[config.mk]
export PLATFORM = ihp-sg13g2
export DESIGN_NAME = gelato_fetch_scheduler
export DESIGN_NICKNAME = d
export VERILOG_FILES = /design/src/rtl/gelato_fetch_scheduler.sv
export SDC_FILE = /design/constraint.sdc
export NUM_CORES = 1
export LEC_CHECK = 0
export BUFFER_PORTS_ARGS = -buffer_cell sg13g2_buf_2
export CORE_MARGIN = 20
export CORE_UTILIZATION = 40
export CTS_CLUSTER_SIZE = 7
export DETAILED_ROUTE_END_ITERATION = 12
export PLACE_DENSITY_LB_ADDON = 0.05
export SLEW_MARGIN = 20
export SYNTH_ARGS = -nofsm -noshare
export SYNTH_HDL_FRONTEND = slang
export SYNTH_SLANG_ARGS = --single-unit
export TNS_END_PERCENT = 1
[constraint.sdc]
create_clock -name clk -period 2.3 [get_ports clk]
set_clock_uncertainty 0.2 [all_clocks]
set_input_delay 0.46 -clock clk [delete_from_list [all_inputs] [get_ports clk]]
set_output_delay 0.46 -clock clk [all_outputs]
set_load 0.01 [all_outputs]
[src/rtl/gelato_fetch_scheduler.sv]
// Fetch scheduler: round-robin pick of an eligible warp from the PC table, registered
// valid/ready fetch request, and per-warp in-flight masking until decode releases the warp.
module gelato_fetch_scheduler #(
  parameter int unsigned WARP_NUM        = 4,
  parameter int unsigned PC_WIDTH        = 32,
  parameter int unsigned SPLIT_NUM_WIDTH = 3,
  parameter int unsigned WARP_ID_WIDTH   = $clog2(WARP_NUM)
) (
  input  logic                                      clk,
  input  logic                                      rst,
  input  logic                                      rdy,
  input  logic [WARP_NUM-1:0]                       pct_valid,
  input  logic [WARP_NUM-1:0][PC_WIDTH-1:0]         pct_pc,
  input  logic [WARP_NUM-1:0][SPLIT_NUM_WIDTH-1:0]  pct_split_num,
  output logic                                      fetch_valid,
  input  logic                                      fetch_ready,
  output logic [WARP_ID_WIDTH-1:0]                  fetch_warp_id,
  output logic [PC_WIDTH-1:0]                       fetch_pc,
  output logic [SPLIT_NUM_WIDTH-1:0]                fetch_split_num,
  input  logic                                      release_valid,
  input  logic [WARP_ID_WIDTH-1:0]                  release_warp_id,
  output logic [WARP_NUM-1:0]                       inflight,
  output logic [31:0]                               fetch_count
);

  typedef enum logic {StEmpty, StHold} state_e;

  state_e                     state_q, state_d;
  logic [WARP_ID_WIDTH-1:0]   rr_ptr_q, rr_ptr_d;
  logic [WARP_ID_WIDTH-1:0]   id_q, id_d;
  logic [PC_WIDTH-1:0]        pc_q, pc_d;
  logic [SPLIT_NUM_WIDTH-1:0] split_q, split_d;
  logic [WARP_NUM-1:0]        inflight_q, inflight_d;
  logic [31:0]                count_q, count_d;

  logic [WARP_NUM-1:0]        elig;
  logic                       any_elig;
  logic [WARP_ID_WIDTH-1:0]   winner;
  logic [WARP_ID_WIDTH-1:0]   idx;
  logic                       fire;
  logic                       load;

  assign elig     = pct_valid & ~inflight_q;
  assign any_elig = |elig;

  // Scan from the farthest offset down so the nearest eligible warp after rr_ptr wins.
  always_comb begin
    winner = '0;
    idx    = '0;
    for (int k = WARP_NUM; k >= 1; k--) begin
      idx = rr_ptr_q + WARP_ID_WIDTH'(k);
      if (elig[idx]) winner = idx;
    end
  end

  always_comb begin
    state_d    = state_q;
    rr_ptr_d   = rr_ptr_q;
    id_d       = id_q;
    pc_d       = pc_q;
    split_d    = split_q;
    inflight_d = inflight_q;
    count_d    = count_q;
    fire       = 1'b0;
    load       = 1'b0;
    if (rdy) begin
      fire = (state_q == StHold) && fetch_ready;
      load = ((state_q == StEmpty) || fetch_ready) && any_elig;
      if (release_valid) inflight_d[release_warp_id] = 1'b0;
      if (fire) count_d = count_q + 32'd1;
      // A selection after the release clear lets the set win on the same bit.
      if (load) begin
        state_d            = StHold;
        id_d               = winner;
        pc_d               = pct_pc[winner];
        split_d            = pct_split_num[winner];
        inflight_d[winner] = 1'b1;
        rr_ptr_d           = winner;
      end else if (fire) begin
        state_d = StEmpty;
      end
    end
  end

  always_ff @(posedge clk or posedge rst) begin
    if (rst) begin
      state_q    <= StEmpty;
      rr_ptr_q   <= WARP_ID_WIDTH'(WARP_NUM - 1);
      id_q       <= '0;
      pc_q       <= '0;
      split_q    <= '0;
      inflight_q <= '0;
      count_q    <= '0;
    end else begin
      state_q    <= state_d;
      rr_ptr_q   <= rr_ptr_d;
      id_q       <= id_d;
      pc_q       <= pc_d;
      split_q    <= split_d;
      inflight_q <= inflight_d;
      count_q    <= count_d;
    end
  end

  assign fetch_valid     = (state_q == StHold);
  assign fetch_warp_id   = id_q;
  assign fetch_pc        = pc_q;
  assign fetch_split_num = split_q;
  assign inflight        = inflight_q;
  assign fetch_count     = count_q;

endmodule

# Word-level counts from Yosys, hierarchy flattened
# Cells that the tools add are included.
[word_totals] word_cells=60 regBits=76 output_inout_bits=74 input_bits=151
[classes] n_lt_le_gt_ge=8 mux=25 n_reduce_logical=10 bitwise_logic=6 add_sub_neg=4
[ops] operator="32-bit binary-select mux with 2-bit select" count=1
[ops] operator="32-bit by 1-bit adder with 32-bit output (second input constant)" count=1
[ops] operator="32-bit two-way mux" count=1
[ops] operator="2-bit by 3-bit less-than comparator with 1-bit output (second input constant)" count=6
[ops] operator="4-bit two-way mux" count=3
[ops] operator="4-bit bitwise AND" count=2
[ops] operator="1-bit binary-select mux with 2-bit select" count=4
[ops] operator="1-bit two-way mux" count=8
[ops] operator="2-bit two-way mux" count=4
[ops] operator="4-bit inverter" count=2
[ops] operator="3-bit binary-select mux with 2-bit select" count=1
[ops] operator="2-bit AND reduction" count=3
[ops] operator="2-bit adder (second input constant)" count=2
[ops] operator="1-bit demux with 2-bit select" count=2
[ops] operator="2-bit by 1-bit >= comparator with 1-bit output (second input constant)" count=2
[ops] operator="1-bit logical AND" count=4
[ops] operator="4-bit OR" count=1
[ops] operator="4-bit OR reduction" count=1
[ops] operator="3-bit two-way mux" count=1
[ops] operator="2-bit by 1-bit adder with 2-bit output (second input constant)" count=1
[ops] operator="2-bit nonzero test" count=1
[ops] operator="1-bit logical OR" count=1
[ops] operator="1-bit inverter" count=1

# Longest topological paths before layout
# Gate-level depths: netlist (run 1).
[depth] ltp_word=14 mapped_depth=9 ltp_nobuf=6

# Worst setup path before layout (run 1)
# OpenSTA, ideal clock, no wires.
[synth_path] path_type="input -> register" start="in rdy" end="reg count_q[14], in the netlist fetch_count[14]" path_slack_ns=0.547 cell_stages=8 path_buffers=2 setup_ns=0.124 t_arrival_ns=1.429 cell_sequence="buf_8 nand4_1 or2_1 buf_4 nor3_2 nand3_1 nor2_1 xor2_1"
[synth_via] elab_chain_cells=1
[synth_rtl] element="start, declared" line="11" text="input logic rdy,"
[synth_rtl] element="2-bit AND reduction (no line)"
[synth_rtl] element="end signal, assigned" line="101" text="count_q <= count_d;"
[synth_rtl] element="end, declared" line="34" text="logic [31:0] count_q, count_d;"
# Every way passes these cells.
# A chain may end at the register's enable or synchronous reset.

# Worst setup path in the final report (run 1)
[layout_path] start="reg rr_ptr_q[1]" end="reg pc_q[23], in the netlist fetch_pc[23]"
[layout_via] elab_chain_cells=8 word_cells_on_any_way=17 cone_classes="add/sub (3); mux (14)"
[layout_rtl] element="start, declared" line="29" text="logic [WARP_ID_WIDTH-1:0] rr_ptr_q, rr_ptr_d;"
[layout_rtl] element="start signal, assigned" line="88" text="rr_ptr_q <= WARP_ID_WIDTH'(WARP_NUM - 1);"
[layout_rtl] element="start signal, assigned" line="96" text="rr_ptr_q <= rr_ptr_d;"
[layout_rtl] element="2-bit adder or 1-bit binary-select mux with 2-bit select (tied branches)" line="51, 52"
[layout_rtl] element="1-bit binary-select mux with 2-bit select or 1-bit two-way mux (tied branches)" line="52" text="if (elig[idx]) winner = idx;"
[layout_rtl] element="1-bit two-way mux (not written as such) or 2-bit two-way mux (tied branches)" line="52"
[layout_rtl] element="2-bit two-way mux (2 in series)" line="52"
[layout_rtl] element="2-bit two-way mux *" line="52"
[layout_rtl] element="32-bit binary-select mux with 2-bit select *" line="75" text="pc_d = pct_pc[winner];"
[layout_rtl] element="32-bit two-way mux (not written as such) *" line="75"
[layout_rtl] element="end signal, assigned" line="98" text="pc_q <= pc_d;"
[layout_rtl] element="end, declared" line="31" text="logic [PC_WIDTH-1:0] pc_q, pc_d;"
# Mark *: on every way between the ends. The rest lies on a longest branch, timed or not. The select of a mux whose other input is x is not followed.

==> results.py, run 1 <==
metrics = {
    "placement": {
        "gp_congestion": 0.6123,
        "detailed_place_hpwl_mm": 16.60,
        "instance_area_at_placement_um2": 9649,
        "io_buffer_count": 224,
    },
    "timing": {
        "fin_crit_ns": 1.703,
        "setup_viol": 0,
        "slew_viol_final": 0,
        "maxSlewHeadroom_pct": 90.46,
        "fin_crit_sh_pct": 74.05,
        "fanout_violations": 1,
        "achievable-frequency_ghz": 0.5871,
        "rsz0062_at_grt": "false",
        "tightest_slew_ns": 0.2392,
        "total_negative_setup_slacks_ns": 0,
        "timing.final.hold_violations": 0,
    },
    "logic_synthesis": {
        "synth.largest_area_cell": "sg13g2_dfrbpq_1",
        "cell_types_with_the_largest_area_share_after_synthesis": "sg13g2_dfrbpq_1, sg13g2_mux2_1, sg13g2_nand2_1",
        "synth_top_area_share_pct": 49.88,
        "post_synth_inst_count": 403,
        "synth_ff_type": "sg13g2_dfrbpq_1",
        "synth.cells.most_frequent": "sg13g2_nand2_1, sg13g2_dfrbpq_1, sg13g2_mux2_1",
        "synth.ff_latch_count": 76,
        "distinct_cell_type_count_of_the_synthesized_netlist": 29,
        "synthesis.area_um2": 7466,
        "number_of_nets_in_the_synthesized_netlist": 554,
        "yosys_warnings": 1,
        "syn-mean-instance-area_um2": 18.53,
        "seq_area_frac_synth_pct": 49.88,
        "yosysMostFrequentCell": "sg13g2_nand2_1",
    },
    "layout": {
        "syn2layout_area_growth_pct": 34.78,
        "antenna_cells": 0,
        "post-route-cell-area_um2": 10060,
        "post_route_cells_drive_above_1_share_pct": 37.91,
        "fill_cells": 1012,
        "design.final.nets": 819,
    },
    "die": {
        "well_tap_count": 0,
        "initial_core_util_pct": 41.40,
        "boundaryPins": 225,
        "floorplan.die.height_um": 176.6,
        "fp.dieW_um": 176.6,
        "die-area_um2": 31190,
        "coreArea_um2": 18040,
        "rows": 35,
    },
    "outcome": {
        "failed_checks": "fanout limit",
        "run_status": "complete, but fails checks",
    },
    "clock_tree": {
        "clk_latency_worst_skew_pair_ns": 0.33,
        "max-clock-path-buffers": 2,
        "cts_htree_levels": 4,
        "post_cts_resized": 0,
        "cts.repair_timing.setup_buffer_count": 0,
        "cts_buffers": 17,
        "ctsRootBufferMaster": "sg13g2_buf_4",
        "tritoncts": "built",
        "holdBufCountCts": 0,
        "clk_pin_slew_ns": 0.03,
        "cts.sink_count": 76,
    },
    "worst_setup_path": {
        "worst-endpoint-arrival_ns": 1.72,
        "cp-end-kind": "flop",
        "cp.required_ns": 2.32,
        "startpoint_kind_of_the_worst_setup_timing_path": "flop",
        "crit_type": "flop to flop",
        "regToRegSetupSlack_ns": 0.60,
        "max_stage_delay_ns": 0.23,
        "crit_slowest_cell": "sg13g2_dfrbpq_1",
        "path_max_fanout": 8,
        "path_cells": "nand3b_1, nand3_1, and4_1, buf_1, buf_1, mux2_1, a22oi_1, nand2_1",
        "crit_path_frequent_cell": "sg13g2_buf_1",
    },
    "global_route": {
        "grt_usage_pct": 8.604,
        "grt_antenna_before_repair": 0,
        "globalRoute.totalOverflow": 0,
        "first_global_vias": 4132,
        "first_pass_grt_wire_length_mm": 29.20,
        "grt_max_degree": 17,
    },
    "route": {
        "vias_per_cell": 5.537,
        "detail-route-antenna-nets": 0,
        "dr.max_layer_used": "Metal4",
        "route.detailed.wl_per_inst_um": 29.35,
        "detail_route.iter0.violations": 110,
        "route.layer.metal2.wl_mm": 10.49,
        "routed_wirelength_mm": 19.67,
        "drtPass1Iterations": 4,
        "routed-wl-metal4_um": 265,
        "detailroute.via_count": 3710,
        "metal3_length_mm": 8.909,
        "drc_errors": 0,
    },
    "pwr": {
        "p_leak_nw": 564.9,
        "ir_worst_vdd_v": 0.006232,
        "power.density_nw_per_um2": 527.4,
    },
    "min_path": {
        "hold_path_class": "flop to flop",
    },
    "run": {
        "max_cap_violations": 0,
    },
}
## metal layers
| layer | vias to the layer above | global-route usage (%) |
|---|---|---|
| Metal5 | - | 0 |
| Metal4 | 0 | 0.3225 |
| Metal3 | 33 | 13.98 |
| Metal2 | 1672 | 20.96 |
| Metal1 | 2005 | - |
## worst max-delay path: cells and delay by family (launching register included)
| family | cells | cell delay [ns] |
|---|---|---|
| and+or+nand+nor | 4 | 0.44 |
| buffers and inverters | 2 | 0.44 |
| DFF | 1 | 0.23 |
| muxes | 1 | 0.20 |
| AOI/OAI and AO/OA | 1 | 0.07 |
## registers in the layout (all words and copies together), names as in the netlist
register	cells
fetch_count	32
fetch_warp_id	2
fetch_pc	32
rr_ptr_q	2
inflight	4
fetch_valid	1
fetch_split_num	3
## metrics by stage
| stage | setup WS, ns | hold WS (ns) | util (%) | cells | total power [mW] |
|---|---|---|---|---|---|
| final | 0.5968 | 0.07882 | 55.79 | 670 | 5.307 |
| after global routing | 0.4622 | 0.09133 | 55.79 | 670 | 5.597 |
| after CTS | 0.5885 | 0.08393 | 55.79 | 670 | 5.356 |
| after detailed placement | 0.2653 | 0.07426 | 53.50 | 649 | 4.466 |
| after global placement | 0.3337 | 0.07522 | 53.50 | 649 | 4.442 |
| after floorplan | 0.1110 | 0.07943 | - | 403 | 3.755 |
## path summary, 6_finish.rpt
| check | start | end | cells past startpoint |
|---|---|---|---|
| max in group asynchronous | rst | fetch_pc[13] | 5 |
| min in group asynchronous | rst | fetch_count[30] | 3 |
| min | fetch_count[31] | fetch_count[31] | 1 |
| max reg2reg | rr_ptr_q[1] | fetch_pc[23] | 8 |
| min reg2reg | fetch_count[31] | fetch_count[31] | 1 |
| max | rr_ptr_q[1] | fetch_pc[23] | 8 |
## cell usage in the layout (no fill, tap or decap), types with 8 or more instances in the layout
cell type	count
sg13g2_mux2_1	71
sg13g2_inv_1	13
sg13g2_nand3_1	14
sg13g2_a22oi_1	39
sg13g2_buf_2	231
sg13g2_xor2_1	8
sg13g2_buf_1	37
sg13g2_dfrbpq_1	76
sg13g2_xnor2_1	24
sg13g2_nand4_1	8
sg13g2_nand2_1	89
sg13g2_buf_8	17
## report_power, final
part           total, mW  internal (mW)  switching [mW]
Clock              0.886          0.529           0.357
Sequential          2.52           2.35           0.166
Combinational       1.90           1.04           0.860
## cell families (layout without fill, tap and decap cells)
family	count (synthesis)	after routing	share of synthesized area [%]
simple gates	143	143	16.19
flops	76	76	49.88
mux	71	71	17.26
compound gates	48	48	6.859
buf+inv	33	300	3.597
xor+xnor	32	32	6.222
## area by class of cell
class                           count  area, um2  area share, %
Sequential cell                    76       3723          37.00
Clock buffer                       17      391.9          3.895
Timing Repair Buffer              270       2402          23.87
Inverter                            9      48.99         0.4868
Clock inverter                      4      21.77         0.2164
Multi-Input combinational cell    294       3475          34.53
Power figures use the tool's default switching activity.
==> inputs of run 2 (changes only) <==
Clock period 2.3 ns to 1.5 ns, I/O delays scaled along.
==> run 2 against run 1 <==
  * The run still ends with fanout limit unresolved
  * Hold slack lost 0.040 ns
  * Register-to-register slack got worse by 0.57 ns
  * Cell area is 9.4% higher
  * Routed wire length rose by 5.3%
  * Core utilization increased by 5.3 points
  * Critical path depth rose by 1
  * Critical endpoint is now fetch_split_num[1]
  * Largest power group unchanged
  * Highest routed layer is now Metal5
==> results.py, run 2 (synthesis gave the netlist of run 1 again) <==
metrics = {
    "outcome": {
        "run_status": "complete, but fails checks",
        "failed_checks": "fanout limit",
    },
    "global_route": {
        "grt_antenna_before_repair": 0,
        "globalRoute.totalOverflow": 0,
        "grt_max_degree": 17,
        "first_global_vias": 4311,
        "grt_usage_pct": 8.912,
        "first_pass_grt_wire_length_mm": 30.49,
    },
    "clock_tree": {
        "clk_latency_worst_skew_pair_ns": 0.33,
        "max-clock-path-buffers": 2,
        "tritoncts": "built",
        "clk_pin_slew_ns": 0.03,
        "cts_htree_levels": 4,
        "cts_buffers": 17,
        "cts.sink_count": 76,
        "ctsRootBufferMaster": "sg13g2_buf_4",
    },
    "route": {
        "detailroute.via_count": 3905,
        "drc_errors": 0,
        "drtPass1Iterations": 4,
        "detail-route-antenna-nets": 0,
        "route.detailed.wl_per_inst_um": 28.60,
        "vias_per_cell": 5.394,
        "route.layer.metal2.wl_mm": 11.03,
        "metal3_length_mm": 9.271,
        "routed-wl-metal4_um": 390,
        "routed_wirelength_mm": 20.71,
        "detail_route.iter0.violations": 148,
    },
    "timing": {
        "tightest_slew_ns": 0.2389,
        "timing.final.hold_violations": 0,
        "achievable-frequency_ghz": 0.6779,
        "rsz0062_at_grt": "true",
        "setup_viol": 0,
        "fin_crit_ns": 1.475,
        "maxSlewHeadroom_pct": 90.47,
        "fanout_violations": 1,
        "slew_viol_final": 0,
        "fin_crit_sh_pct": 98.34,
    },
    "layout": {
        "syn2layout_area_growth_pct": 47.48,
        "fill_cells": 947,
        "antenna_cells": 0,
        "utilization_pct": 61.06,
        "post-route-cell-area_um2": 11010,
        "post_route_cells_drive_above_1_share_pct": 41.71,
        "regArea_um2": 3732,
        "multi_input_comb_area_um2": 3504,
        "mostFrequentLayoutCell": "sg13g2_buf_2",
        "mostFrequentLayoutCells": "sg13g2_buf_2, sg13g2_nand2_1, sg13g2_mux2_1, sg13g2_dfrbpq_1, sg13g2_buf_1",
        "design.final.nets": 873,
    },
    "worst_setup_path": {
        "path_delay_family": "simple AND/OR/NAND/NOR gates",
        "crit_path_frequent_cell": "sg13g2_nand2_1",
        "regToRegEndpoint": "fetch_split_num[1]",
        "cp_bufs_invs": 3,
        "reg2reg_depth": 9,
        "startpoint_kind_of_the_worst_setup_timing_path": "flop",
        "crit_type": "flop to flop",
        "path_cells": "and2_1, a22oi_1, and4_1, buf_8, buf_4, buf_1, mux2_1, nand2_1, nand2_1",
        "crit_slowest_cell": "sg13g2_dfrbpq_2",
        "regToRegSetupSlack_ns": 0.02,
        "max_stage_delay_ns": 0.21,
        "cp.required_ns": 1.51,
        "worst-endpoint-arrival_ns": 1.49,
        "worst-path-stages": 9,
        "path_max_fanout": 8,
        "worstReg2RegStart": "rr_ptr_q[1]",
        "cp-end-kind": "flop",
    },
    "pwr": {
        "clockPowerShare_pct": 14.9,
        "intPower_mw": 6.762,
        "switchingPower_mw": 2.253,
        "p_leak_nw": 527.9,
        "power.combinational.fraction_pct": 42.3,
        "sw_share_pct": 24.99,
        "ir_worst_vdd_v": 0.01004,
        "power_mw": 9.015,
        "share_seq_of_total_power_pct": 42.7,
        "power.density_nw_per_um2": 818.7,
    },
    "die": {
        "rows": 35,
        "well_tap_count": 0,
        "floorplan.die.height_um": 176.6,
        "coreArea_um2": 18040,
        "die-area_um2": 31190,
        "boundaryPins": 225,
        "initial_core_util_pct": 41.40,
        "fp.dieW_um": 176.6,
    },
    "placement": {
        "gp_congestion": 0.6089,
        "io_buffer_count": 224,
        "detailed_place_hpwl_mm": 17.37,
        "instance_area_at_placement_um2": 10390,
    },
    "run": {
        "max_cap_violations": 0,
    },
    "min_path": {
        "hold_path_class": "input port to asynchronous set/reset pin",
    },
}
## run 2: layout make-up
cell class,count,area share [%]
Inverter,9,0.4614
Timing Repair Buffer,324,30.07
Multi-Input combinational cell,294,31.82
Sequential cell,76,33.89
Clock buffer,17,3.559
Clock inverter,4,0.1977
## run 2: power by group through the flow
stage / registers (mW) / clock network [mW] / logic [mW]
global placement: 3.86 / 0 / 3.56
finish: 3.85 / 1.35 / 3.81
floorplan: 3.95 / 0 / 1.80
detailed placement: 3.87 / 0 / 3.61
global route: 3.91 / 1.47 / 4.11
CTS: 3.86 / 1.39 / 3.61
## run 2: how the worst max path moves through the flow
stage,end,slack (ns),startpoint
global route,fetch_pc[23],-0.06,rr_ptr_q[1]
detailed placement,fetch_pc[9],-0.19,pct_valid[1]
floorplan,fetch_count[14],-0.09,rdy
global placement,fetch_pc[25],-0.11,pct_valid[3]
CTS,fetch_pc[9],0.003,inflight[2]
finish,fetch_split_num[1],0.02,rr_ptr_q[1]
## run 2: layer usage
metal   global-route usage (%)  part of all wire [%]
Metal5                       0                 0.063
Metal3                   14.24                    45
Metal4                  0.2345                   1.9
Metal2                   22.13                    53
## run 2: timing repair
action	in CTS	in global routing
pin swaps	3	18
resized for setup	3	16
setup buffers	1	3
hold endpoints to repair	2	0
setup endpoints to repair	22	48
hold buffers	2	0
## run 2: stage by stage
stage | setup TNS (ns) | setup slack [ns] | hold slack, ns | std cells
6_report | 0 | 0.02489 | 0.03859 | 724
5_1_grt | -0.9423 | -0.06328 | 0.01341 | 724
4_1_cts | 0 | 0.002715 | 0.01867 | 721
3_5_place_dp | -6.095 | -0.1904 | 0.07577 | 697
3_3_place_gp | -3.505 | -0.1140 | 0.08123 | 697
2_1_floorplan | -1.833 | -0.09253 | 0.07943 | 403
